**src/rtl/pch_unit.sv**
```systemverilog
// rtl/pch_unit.sv - program counter high byte with branch page-cross fixup
// PCH loads from the PCHS mux plus low-byte carry; a FIX cycle then nudges it by +/-1.
module pch_unit #(
  parameter logic [7:0] RESET_VALUE = 8'h00
) (
  input  logic       i_clk,
  input  logic       i_reset,
  input  logic       i_clk_en,
  input  logic       i_pch_pch,
  input  logic       i_adh_pch,
  input  logic [7:0] i_adh,
  input  logic       i_pclc,
  input  logic       i_fix_req,
  input  logic       i_fix_dir,
  output logic [7:0] o_pch,
  output logic       o_pchc,
  output logic       o_fix_busy,
  output logic       o_fix_done
);

  typedef enum logic [1:0] {
    ST_IDLE = 2'd0,
    ST_FIX  = 2'd1,
    ST_DONE = 2'd2
  } state_t;

  state_t     state_q, state_d;
  logic [7:0] pch_q, pch_d;
  logic       dir_q, dir_d;
  logic       busy_q, busy_d;
  logic       done_q, done_d;
  logic [7:0] pchs;
  logic [7:0] pchs_inc;

  always_comb begin
    if (i_pch_pch) begin
      pchs = pch_q;
    end else if (i_adh_pch) begin
      pchs = i_adh;
    end else begin
      pchs = 8'h00;
    end
  end

  assign pchs_inc = pchs + {7'd0, i_pclc};
  // Carry out only when the whole 16-bit PC wraps, so it depends on PCHS, not FSM state.
  assign o_pchc   = i_pclc & (pchs == 8'hFF);

  always_comb begin
    state_d = state_q;
    pch_d   = pch_q;
    dir_d   = dir_q;
    busy_d  = busy_q;
    done_d  = done_q;
    case (state_q)
      ST_IDLE, ST_DONE: begin
        pch_d = pchs_inc;
        if (i_fix_req) begin
          dir_d   = i_fix_dir;
          state_d = ST_FIX;
          busy_d  = 1'b1;
          done_d  = 1'b0;
        end else begin
          state_d = ST_IDLE;
          busy_d  = 1'b0;
          done_d  = 1'b0;
        end
      end
      ST_FIX: begin
        // Bus controls and new requests are ignored; only the latched direction matters.
        pch_d   = dir_q ? (pch_q - 8'd1) : (pch_q + 8'd1);
        state_d = ST_DONE;
        busy_d  = 1'b0;
        done_d  = 1'b1;
      end
      default: begin
        state_d = ST_IDLE;
        busy_d  = 1'b0;
        done_d  = 1'b0;
      end
    endcase
  end

  // phi2 latch: state advances on the falling edge.
  always_ff @(negedge i_clk) begin
    if (i_reset) begin
      state_q <= ST_IDLE;
      pch_q   <= RESET_VALUE;
      dir_q   <= 1'b0;
      busy_q  <= 1'b0;
      done_q  <= 1'b0;
    end else if (i_clk_en) begin
      state_q <= state_d;
      pch_q   <= pch_d;
      dir_q   <= dir_d;
      busy_q  <= busy_d;
      done_q  <= done_d;
    end
  end

  assign o_pch      = pch_q;
  assign o_fix_busy = busy_q;
  assign o_fix_done = done_q;

endmodule
```
**config.mk**
```make
export PLATFORM = asap7
export DESIGN_NAME = pch_unit
export DESIGN_NICKNAME = d
export VERILOG_FILES = /design/src/rtl/pch_unit.sv
export SDC_FILE = /design/constraint.sdc
export NUM_CORES = 1
export LEC_CHECK = 0
export BUFFER_PORTS_ARGS = -buffer_cell BUFx2_ASAP7_75t_R
export CAP_MARGIN = 20
export CORE_ASPECT_RATIO = 1.4
export CORE_MARGIN = 3
export CORE_UTILIZATION = 45
export CORNER = BC
export CTS_CLUSTER_SIZE = 30
export DETAILED_ROUTE_END_ITERATION = 8
export GPL_ROUTABILITY_DRIVEN = 0
export PLACE_DENSITY = 0.79
export SYNTH_ARGS = -nofsm -noshare
export SYNTH_HDL_FRONTEND = slang
export SYNTH_SLANG_ARGS = --single-unit
```
**constraint.sdc**
```tcl
# times in ps, capacitances in fF
create_clock -name i_clk -period 230 [get_ports i_clk]
set_input_delay 23 -clock i_clk [delete_from_list [all_inputs] [get_ports i_clk]]
set_output_delay 23 -clock i_clk [all_outputs]
set_load 2 [all_outputs]
```
**asap7_excerpts/config.mk**
```make
# Excerpt of asap7/config.mk
# The design's config.mk overrides what is set with ?=.
export DONT_USE_CELLS          = *x1p*_ASAP7* *xp*_ASAP7*
export DONT_USE_CELLS          += SDF* ICG*
export IO_PLACER_H             ?= M4
export IO_PLACER_V             ?= M5
export PLACE_DENSITY ?= 0.60
export MIN_ROUTING_LAYER       ?= M2
export MIN_CLK_ROUTING_LAYER   ?= M4
export MAX_ROUTING_LAYER       ?= M7
```
**asap7_excerpts/tech.lef**
```lef
# Excerpt of asap7/lef/asap7_tech_1x_201209.lef
LAYER M2
  TYPE ROUTING ;
  DIRECTION HORIZONTAL ;
  WIDTH 0.018 ;
  PITCH 0.045 0.036 ;
END M2
LAYER M3
  TYPE ROUTING ;
  DIRECTION VERTICAL ;
  PITCH 0.036 ;
  WIDTH 0.018 ;
END M3
LAYER M4
  TYPE ROUTING ;
  DIRECTION HORIZONTAL ;
  PITCH 0.048 ;
  WIDTH 0.024 ;
END M4
LAYER M5
  TYPE ROUTING ;
  DIRECTION VERTICAL ;
  PITCH 0.048 ;
  WIDTH 0.024 ;
END M5
LAYER M6
  TYPE ROUTING ;
  DIRECTION HORIZONTAL ;
  PITCH 0.064 ;
  WIDTH 0.032 ;
END M6
LAYER M7
  TYPE ROUTING ;
  DIRECTION VERTICAL ;
  PITCH 0.064 ;
  WIDTH 0.032 ;
  TYPE ROUTING ;
  DIRECTION VERTICAL ;
END M7
# Excerpt of asap7/lef/asap7sc7p5t_28_R_1x_220121a.lef
SITE asap7sc7p5t
  CLASS CORE ;
  SIZE 0.054 BY 0.270 ;
END asap7sc7p5t
```
**asap7_excerpts/setRC.tcl**
```tcl
# Excerpt of asap7/setRC.tcl
# Resistance in kohm and capacitance in fF, per um of wire. Final timing uses extracted values instead.
set_layer_rc -layer M2 -resistance 4.62311E-02 -capacitance 1.84542E-01
set_layer_rc -layer M3 -resistance 3.63251E-02 -capacitance 1.53955E-01
set_layer_rc -layer M4 -resistance 2.03083E-02 -capacitance 1.89434E-01
set_layer_rc -layer M5 -resistance 1.93005E-02 -capacitance 1.71593E-01
set_layer_rc -layer M6 -resistance 1.18619E-02 -capacitance 1.76146E-01
set_layer_rc -layer M7 -resistance 1.25311E-02 -capacitance 1.47030E-01
set_wire_rc -signal -resistance 3.23151E-02 -capacitance 1.73323E-01
set_wire_rc -clock -resistance 5.13971E-02 -capacitance 1.44549E-01
```
**asap7_excerpts/cells.lib**
```liberty
/* Parts of the Liberty data used for synthesis and timing (excerpt, values as in the source).
   Cells: for some kinds of gate, the type with the most total area after synthesis of run 1. The
   tables are samples, cut to their first index points. Units and nominal conditions, the same in
   each file, are given once. Everything else is left out. */
/* asap7/lib/NLDM/asap7sc7p5t_AO_RVT_FF_nldm_211120.lib.gz */
library (asap7sc7p5t_AO_RVT_FF_nldm_211120) {
  delay_model : table_lookup;
  capacitive_load_unit (1,ff);
  leakage_power_unit : "1pW";
  time_unit : "1ps";
  voltage_unit : "1V";
  input_threshold_pct_fall : 50;
  input_threshold_pct_rise : 50;
  nom_temperature : 0;
  nom_voltage : 0.77;
  output_threshold_pct_fall : 50;
  output_threshold_pct_rise : 50;
  slew_lower_threshold_pct_fall : 10;
  slew_lower_threshold_pct_rise : 10;
  slew_upper_threshold_pct_fall : 90;
  slew_upper_threshold_pct_rise : 90;
  operating_conditions (PVT_0P77V_0C) {
    process : 1;
    temperature : 0;
    voltage : 0.77;
  }
  cell (AO21x1_ASAP7_75t_R) {
    area : 0.08748;
    leakage_power () {
      value : 82.0151;
    }
    pin (Y) {
      direction : output;
      function : "(A1 * A2) + (B)";
      max_capacitance : 46.08;
    }
    pin (A1) {
      direction : input;
      capacitance : 0.620008;
      rise_capacitance : 0.620008;
      fall_capacitance : 0.611597;
    }
    pin (A2) {
      direction : input;
      capacitance : 0.634173;
      rise_capacitance : 0.634173;
      fall_capacitance : 0.634001;
    }
    pin (B) {
      direction : input;
      capacitance : 0.634463;
      rise_capacitance : 0.626818;
      fall_capacitance : 0.634463;
    }
  }
}
/* asap7/lib/NLDM/asap7sc7p5t_OA_RVT_FF_nldm_211120.lib.gz */
library (asap7sc7p5t_OA_RVT_FF_nldm_211120) {
  power_lut_template (power_template_7x7_x1) {
    variable_1 : input_transition_time;
    variable_2 : total_output_net_capacitance;
  }
  cell (OA21x2_ASAP7_75t_R) {
    area : 0.10206;
    leakage_power () {
      value : 118.393;
    }
    pin (Y) {
      direction : output;
      function : "(A1 * B) + (A2 * B)";
      max_capacitance : 92.16;
      internal_power () {
        related_pin : "B";
        when : "(!A1 * A2)";
        rise_power (power_template_7x7_x1) {
          index_1 ("5, 10");
          index_2 ("1.44, 2.88");
          values ( \
            "0.2211, 0.231332", \
            "0.215092, 0.224645" \
          );
        }
      }
    }
    pin (A1) {
      direction : input;
      capacitance : 0.618357;
      rise_capacitance : 0.61012;
      fall_capacitance : 0.618357;
    }
    pin (A2) {
      direction : input;
      capacitance : 0.64849;
      rise_capacitance : 0.64849;
      fall_capacitance : 0.648421;
    }
    pin (B) {
      direction : input;
      capacitance : 0.636321;
      rise_capacitance : 0.636321;
      fall_capacitance : 0.629252;
    }
  }
}
/* asap7/lib/NLDM/asap7sc7p5t_SIMPLE_RVT_FF_nldm_211120.lib.gz */
library (asap7sc7p5t_SIMPLE_RVT_FF_nldm_250407) {
  cell (AND2x2_ASAP7_75t_R) {
    area : 0.08748;
    cell_leakage_power : 91.3895;
    leakage_power () {
      value : 91.3895;
    }
    pin (Y) {
      direction : output;
      function : "(A * B)";
      max_capacitance : 92.16;
    }
    pin (A) {
      direction : input;
      capacitance : 0.565527;
      rise_capacitance : 0.565527;
      fall_capacitance : 0.554236;
    }
    pin (B) {
      direction : input;
      capacitance : 0.577011;
      rise_capacitance : 0.576139;
      fall_capacitance : 0.577011;
    }
  }
  cell (XNOR2x2_ASAP7_75t_R) {
    area : 0.16038;
    cell_leakage_power : 154.365;
    leakage_power () {
      value : 154.365;
    }
    pin (Y) {
      direction : output;
      function : "(A * B) + (!A * !B)";
      max_capacitance : 92.16;
    }
    pin (A) {
      direction : input;
      capacitance : 1.08224;
      rise_capacitance : 1.07583;
      fall_capacitance : 1.08224;
    }
    pin (B) {
      direction : input;
      capacitance : 1.01434;
      rise_capacitance : 1.01434;
      fall_capacitance : 0.918217;
    }
  }
}
/* asap7/lib/NLDM/asap7sc7p5t_SEQ_RVT_FF_nldm_220123.lib */
library (asap7sc7p5t_SEQ_RVT_FF_nldm_220123) {
  power_lut_template (passive_power_template_7x1) {
    variable_1 : input_transition_time;
  }
  cell (DFFLQNx1_ASAP7_75t_R) {
    area : 0.2916;
    leakage_power () {
      value : 150.698;
    }
    pin (QN) {
      direction : output;
      function : "IQN";
      max_capacitance : 46.08;
    }
    pin (CLK) {
      direction : input;
      capacitance : 0.522936;
      rise_capacitance : 0.522936;
      fall_capacitance : 0.52255;
      internal_power () {
        when : "(!D * !QN)";
        rise_power (passive_power_template_7x1) {
          index_1 ("5, 10, 20");
          values ( \
            "0.541535, 0.53598, 0.530425" \
          );
        }
      }
    }
    pin (D) {
      direction : input;
      capacitance : 0.620617;
      rise_capacitance : 0.620617;
      fall_capacitance : 0.618466;
    }
    ff (IQN,IQNN) {
      clocked_on : "!CLK";
      next_state : "!D";
    }
  }
}
```
== Use of the excerpt's cells after synthesis of run 1 ==
{| class="wikitable"
|+ Instances and area
! cell type !! number !! area (um^2)
|-
| DFFLQNx1 || 11 || 3.208
|-
| OA21x2 || 11 || 1.123
|-
| AO21x1 || 11 || 0.962
|-
| XNOR2x2 || 5 || 0.802
|-
| AND2x2 || 9 || 0.787
|-
| types not in the excerpt (35) || 84 || 9.215
|-
| total || 131 || 16.096
|}

==> out/qor.csv, run 1 <==
stage,metric,value,unit
setup_path,nature of the critical path startpoint,register,
timing,Slew Limit Fails,0,
floorplan,I/O Pins,27,
power_and_ir_drop,logic gate share of total power,0.547,
setup_path,Worst Setup Path Type,reg -> out,
setup_path,arrival time at the worst endpoint,297,ps
layout,area grow syn2layout,74.0,%
layout,Post-layout nets,250,
clock_tree,CTS root buf,BUFx2,
power_and_ir_drop,maximum vdd drop,5.25,mV
setup_path,RR Endpoint,o_pch[6],
floorplan,core area,33.9,um^2
worst_hold_path,Hold Path Origin,o_pch[5],
clock_tree,Max H-tree Level,1,
setup_path,CP Max Fanout,3,
clock_tree,Clock Sinks,11,
timing,worst setup margin,-89.6,ps
floorplan,Die H,13.1,um
setup_path,worst reg2reg path depth,11,
power_and_ir_drop,Int Power,195,uW
synthesis,Mapped Area,16.1,um^2
clock_tree,maximum root-to-sink buffer count,2,
synthesis,Synth Area per Inst,0.123,um^2
setup_path,CP Data Required Time,207,ps
place,Port Buf Inserts,26,
synthesis,ys flop type,DFFLQNx1,
layout,antenna diode count,0,
setup_path,CP endpoint kind,primary output,
route,Detail Route Antenna Nets,0,
synthesis,Syn Nets,148,
timing,Slew headroom,0.870,
setup_path,worst r2r src,o_pch[1],
route,drt pass-1 iters,4,
power_and_ir_drop,sequential share of power,0.281,
status,failing checks,negative setup slack,
route,DR iter-0 viols,31,
worst_hold_path,hold endpoint,o_pch[5],
synthesis,sequential element share of the synthesized area,0.199,
global_route,pin count of the biggest net entering global routing,10,
setup_path,register-to-register setup slack,-17,ps
clock_tree,worst-skew pair later-pin latency,32,ps
synthesis,yosys warns,1,
job,max_cap viols,0,
power_and_ir_drop,Pleak,0.0210,uW
power_and_ir_drop,Tot Pwr,296,uW
floorplan,FP Rows,25,
layout,Non-Filler Instances,282,
route,vias post-DR,1905,
timing,Final Setup Violations,18,
timing,count of final hold-check violations,0,
route,vias per cell,6.76,
power_and_ir_drop,Power Dens Cells,10600,nW/um^2
clock_tree,CTS tree,built,
power_and_ir_drop,Sw Pwr,101,uW
floorplan,initial core utilization,0.475,
timing,clk_skew,1.56,ps
timing,unrepaired setup endpoints after global routing,true,
route,average wire per standard cell,2.33,um
route,total routed wirelength,658,um
timing,actual slew at the worst max-slew pin,41.8,ps
synthesis,Yosys reg bits,11,
global_route,vias in the first global route,1681,
clock_tree,total CTS buffers,3,
synthesis,Unique masters post-synth,40,
global_route,total grt overflow,0,
synthesis,synthesized instance count,131,
layout,fraction of layout cells with a size suffix above 1,0.677,
power_and_ir_drop,sw frac,0.341,
clock_tree,CTS hold repair buffers,0,
power_and_ir_drop,Clk network pwr share,0.172,
status,status,finished with violations,
clock_tree,clk slew on worst S/H paths,15,ps
timing,setup TNS,-522,ps
place,placed cells,243,
worst_hold_path,Min-Delay Path Class,reg -> reg,
layout,Final Util,0.826,
synthesis,ys async rst share,0,
worst_hold_path,WHS Path Cells,2,
place,dpl hpwl,413,um
floorplan,Chip Width,11.1,um
route,drc violations,0,
global_route,global-route wire length before repair,907,um
floorplan,die area,145,um^2
global_route,Total GRT Usage,0.0502,
power by group through the flow:
| stage | clock network [uW] | registers [uW] | logic, uW |
|---|---|---|---|
| global route | 52.3 | 83.1 | 165 |
| global placement | 0 | 85.1 | 119 |
| detailed placement | 0 | 85.1 | 121 |
| floorplan | 0 | 86.7 | 75.2 |
| finish | 51.0 | 83.0 | 162 |
| CTS | 49.5 | 82.8 | 151 |
per-stage QoR:
| stage | area (um^2) | setup WS (ps) | hold slack [ps] |
|---|---|---|---|
| floorplan | 16.3 | -69.8 | 46.8 |
| global placement | 22.7 | -67.3 | 57.4 |
| detailed placement | 22.7 | -69.8 | 57.2 |
| CTS | 27.3 | -82.9 | 57.6 |
| global route | 28.0 | -92.9 | 62.9 |
| finish | 28.0 | -89.6 | 61.8 |
critical path, stage by stage, from the launching register on:
cell	delay [ps]
DFFLQNx1	49
NOR2x2	15
NAND2x2	8
AOI221x1	18
AND3x4	24
AND3x1	18
BUFx3	14
how the worst max path moves through the flow:
stage | startpoint | endpoint
detailed placement | o_pch[0] | o_pchc
floorplan | o_pch[0] | o_pchc
finish | o_pch[2] | o_pchc
global route | o_pch[2] | o_pchc
CTS | o_pch[2] | o_pchc
global placement | o_pch[0] | o_pchc
timing repair:
action / in CTS / in global routing
setup buffers: 35 / 5
resized for setup: 48 / 10
pin swaps: 10 / 9
endpoints found under the setup margin: 18 / 18
area by class of cell:
cell class	instances	area [um^2]
inverters	15	0.904
fillers	133	5.89
clock buffers	4	0.292
well taps	50	1.46
multi-input cells	100	11.8
repair buffers	102	10.3
flip-flops and latches	11	3.22
synthesized netlist by cell type (2+ instances only):
cell type | instances | area, um^2
AO21x1 | 11 | 0.962
DFFLQNx1 | 11 | 3.21
INVx1 | 11 | 0.481
OA21x2 | 11 | 1.12
AND2x2 | 9 | 0.787
NAND2x1 | 8 | 0.700
AND3x1 | 7 | 0.612
XNOR2x2 | 5 | 0.802
AND4x1 | 4 | 0.408
OA211x2 | 4 | 0.467
BUFx2 | 3 | 0.219
NOR2x1 | 3 | 0.262
OAI21x1 | 3 | 0.350
OR4x1 | 3 | 0.306
AND3x2 | 2 | 0.204
AO221x1 | 2 | 0.292
AO22x1 | 2 | 0.262
AO32x1 | 2 | 0.233
AOI21x1 | 2 | 0.233
AOI221x1 | 2 | 0.408
AOI22x1 | 2 | 0.292
BUFx6f | 2 | 0.292
INVx2 | 2 | 0.117
NAND2x2 | 2 | 0.292
NAND3x1 | 2 | 0.321
OR3x1 | 2 | 0.175
layer usage:
metal | track usage | vias to the layer above | routed length (um)
M3 | 0.120 | 173 | 348
M4 | 0.0259 | 29 | 95
M1 | - | 678 | -
M7 | 0 | - | 0
M2 | 0.0814 | 1025 | 185
M6 | 0 | 0 | 0
M5 | 0.0138 | 0 | 29
cell usage in the layout, fill, tap and decap left out, types with 4 or more instances in the layout:
cell	instances
NAND2x1	7
INVx1	7
INVx2	4
BUFx6f	17
AND3x1	7
XNOR2x2	5
BUFx2	15
DFFLQNx1	10
AND4x1	4
BUFx3	70
OA211x2	4
OA21x2	11
AO21x1	10
AND2x2	8
sequential cells by signal, summed over array words and instances (netlist names):
register	cells
o_pch	8
state_q	1
o_fix_busy	1
dir_q	1
logic make-up (layout without fill, tap and decap cells):
family | count (synthesis) | in the layout | synth area share
AOI/OAI and AO/OA | 46 | 46 | 0.337
DFF | 11 | 11 | 0.199
buffers and inverters | 20 | 121 | 0.0806
xor gates and xnor gates | 7 | 7 | 0.0707
adders and majority gates | 1 | 1 | 0.0127
and+or+nand+nor | 46 | 46 | 0.300
No activity file was read; power rests on OpenSTA's default activity.
==> run 2, diff against run 1 <==
--- a/config.mk
+++ b/config.mk
@@ -15,5 +15,6 @@
 export DETAILED_ROUTE_END_ITERATION = 8
 export GPL_ROUTABILITY_DRIVEN = 0
-export PLACE_DENSITY = 0.79
+export PLACE_DENSITY = 0.75
+export RECOVER_POWER = 25
 export SYNTH_ARGS = -nofsm -noshare
 export SYNTH_HDL_FRONTEND = slang
==> constraint.sdc (replaced) <==
# times in ps, capacitances in fF
create_clock -name i_clk -period 230 [get_ports i_clk]
set_input_delay 46 -clock i_clk [delete_from_list [all_inputs] [get_ports i_clk]]
set_output_delay 46 -clock i_clk [all_outputs]
set_load 2 [all_outputs]
==> run 2 against run 1 <==
Compared with the run above:
- the flow still finishes with violations (negative setup slack)
- non-clock buffer count fell by 1
- first-iteration DRC count grew 48%
- via count is 3.1% lower
- wire length decreased by 2.4%
==> out/qor.csv, run 2 (synthesis gave the netlist of run 1 again) <==
stage,metric,value,unit
power_and_ir_drop,sequential share of power,0.279,
floorplan,die area,145,um^2
timing,Final Setup Violations,19,
route,M3 wire len,347,um
global_route,Total GRT Usage,0.0471,
clock_tree,CTS hold repair buffers,0,
place,placed cells,247,
layout,Final Util,0.825,
setup_path,arrival time at the worst endpoint,291,ps
timing,unrepaired setup endpoints after global routing,true,
job,max_cap viols,0,
setup_path,Top delay family on crit path,simple AND/OR/NAND/NOR gates,
global_route,vias in the first global route,1671,
setup_path,CP Max Fanout,2,
clock_tree,total CTS buffers,3,
setup_path,CP endpoint kind,primary output,
route,vias post-DR,1845,
setup_path,Worst Setup Path Type,reg -> out,
layout,Non-Filler Instances,281,
clock_tree,Clock Sinks,11,
power_and_ir_drop,logic gate share of total power,0.547,
route,drc violations,0,
layout,fraction of layout cells with a size suffix above 1,0.671,
clock_tree,CTS root buf,BUFx2,
clock_tree,CTS tree,built,
clock_tree,worst-skew pair later-pin latency,32,ps
timing,count of final hold-check violations,0,
worst_hold_path,Hold Path Origin,o_pch[5],
timing,setup TNS,-920,ps
status,failing checks,negative setup slack,
setup_path,worst reg2reg path depth,11,
power_and_ir_drop,Pleak,0.0212,uW
layout,number of fill cells,119,
power_and_ir_drop,sw frac,0.342,
clock_tree,maximum root-to-sink buffer count,2,
setup_path,nature of the critical path startpoint,register,
route,drt pass-1 iters,4,
route,M2 Wirelength,164,um
layout,most frequent cells in the layout,"BUFx3, BUFx6f, BUFx2",
timing,worst setup margin,-107,ps
layout,"commonest non-fill, non-tap cell in the layout",BUFx3,
setup_path,crit-path max cell delay,50,ps
global_route,pin count of the biggest net entering global routing,10,
worst_hold_path,WHS Path Cells,2,
setup_path,CP Data Required Time,184,ps
floorplan,Chip Width,11.1,um
layout,flip-flop count of the largest register after layout,8,
setup_path,cell depth of the worst setup path,6,
floorplan,core area,33.9,um^2
floorplan,I/O Pins,27,
route,total routed wirelength,642,um
power_and_ir_drop,Clk network pwr share,0.174,
route,vias per cell,6.57,
floorplan,Die H,13.1,um
route,DR iter-0 viols,46,
setup_path,CP Cell Sequence,NOR2x2 -> NAND2x2 -> AOI221x1 -> AND3x4 -> AND3x1 -> BUFx3,
timing,Slew headroom,0.880,
power_and_ir_drop,Sw Pwr,101,uW
layout,Post-layout nets,249,
global_route,total grt overflow,0,
setup_path,worst r2r src,o_pch[1],
power_and_ir_drop,Tot Pwr,297,uW
route,M4 routed wirelength,93,um
global_route,global-route wire length before repair,872,um
status,status,finished with violations,
clock_tree,clk slew on worst S/H paths,16,ps
route,average wire per standard cell,2.28,um
power_and_ir_drop,Power Dens Cells,10600,nW/um^2
floorplan,initial core utilization,0.475,
timing,clk_skew,1.99,ps
setup_path,crit path launch,o_pch[1],
power_and_ir_drop,maximum vdd drop,5.74,mV
floorplan,FP Rows,25,
timing,Slew Limit Fails,0,
power_and_ir_drop,Int Power,195,uW
layout,area grow syn2layout,73.8,%
timing,actual slew at the worst max-slew pin,38.4,ps
place,dpl hpwl,421,um
worst_hold_path,Min-Delay Path Class,reg -> reg,
place,Port Buf Inserts,26,
setup_path,slowest CP cell,DFFLQNx1,
route,Detail Route Antenna Nets,0,
setup_path,Crit path buffers/inverters,1,
clock_tree,Max H-tree Level,1,
layout,antenna diode count,0,
-- run 2: what timing repair did --
| action | in CTS | in global routing |
|---|---|---|
| pin swaps | 14 | 11 |
| setup endpoints to repair | 19 | 19 |
| setup buffers | 18 | 20 |
| gates resized for setup | 44 | 11 |
| endpoints found under the hold margin | 0 | 0 |
-- run 2: area by class of cell --
class                      count  area (um^2)  area share
multi-input combinational    100         11.9       0.427
timing repair buffer         101         10.2       0.364
sequential                    11         3.21       0.115
tap                           50         1.46      0.0521
inverter                      15        0.904      0.0323
clock buffer                   4        0.292      0.0104
-- run 2: final timing paths --
kind / to / slack [ps]
max: o_pchc / -107
min: o_pch[5] / 60
max reg2reg: o_pch[6] / -22
min reg2reg: o_pch[5] / 60
-- run 2: worst reg2reg max path, delay by kind of cell, from the launching register on --
kind,cells,stage delay [ps]
compound gates,3,63
fa+ha+maj,1,22
buf+inv,5,63
flops,1,47
simple gates,2,47
-- run 2: power groups by stage --
stage               logic [uW]  clock network, uW  registers, uW
floorplan                 76.7                  0           87.0
global placement           124                  0           84.8
detailed placement         126                  0           84.8
CTS                        146               49.2           82.6
global route               166               53.2           83.0
finish                     162               51.5           82.8
-- run 2: per-stage QoR --
stage	hold WS [ps]	cell area, um^2	worst slack, ps
finish	60.4	28.0	-107
global route	62.9	28.0	-111
CTS	57.9	26.2	-102
detailed placement	57.4	23.3	-86.5
global placement	58.9	23.3	-82.5
floorplan	46.8	16.6	-92.8
-- run 2: metal layers --
| layer | track usage | up-vias |
|---|---|---|
| M1 | - | 675 |
| M4 | 0.0226 | 34 |
| M5 | 0.0177 | 2 |
| M2 | 0.0799 | 956 |
| M7 | 0 | - |
| M3 | 0.106 | 178 |
| M6 | 0 | 0 |
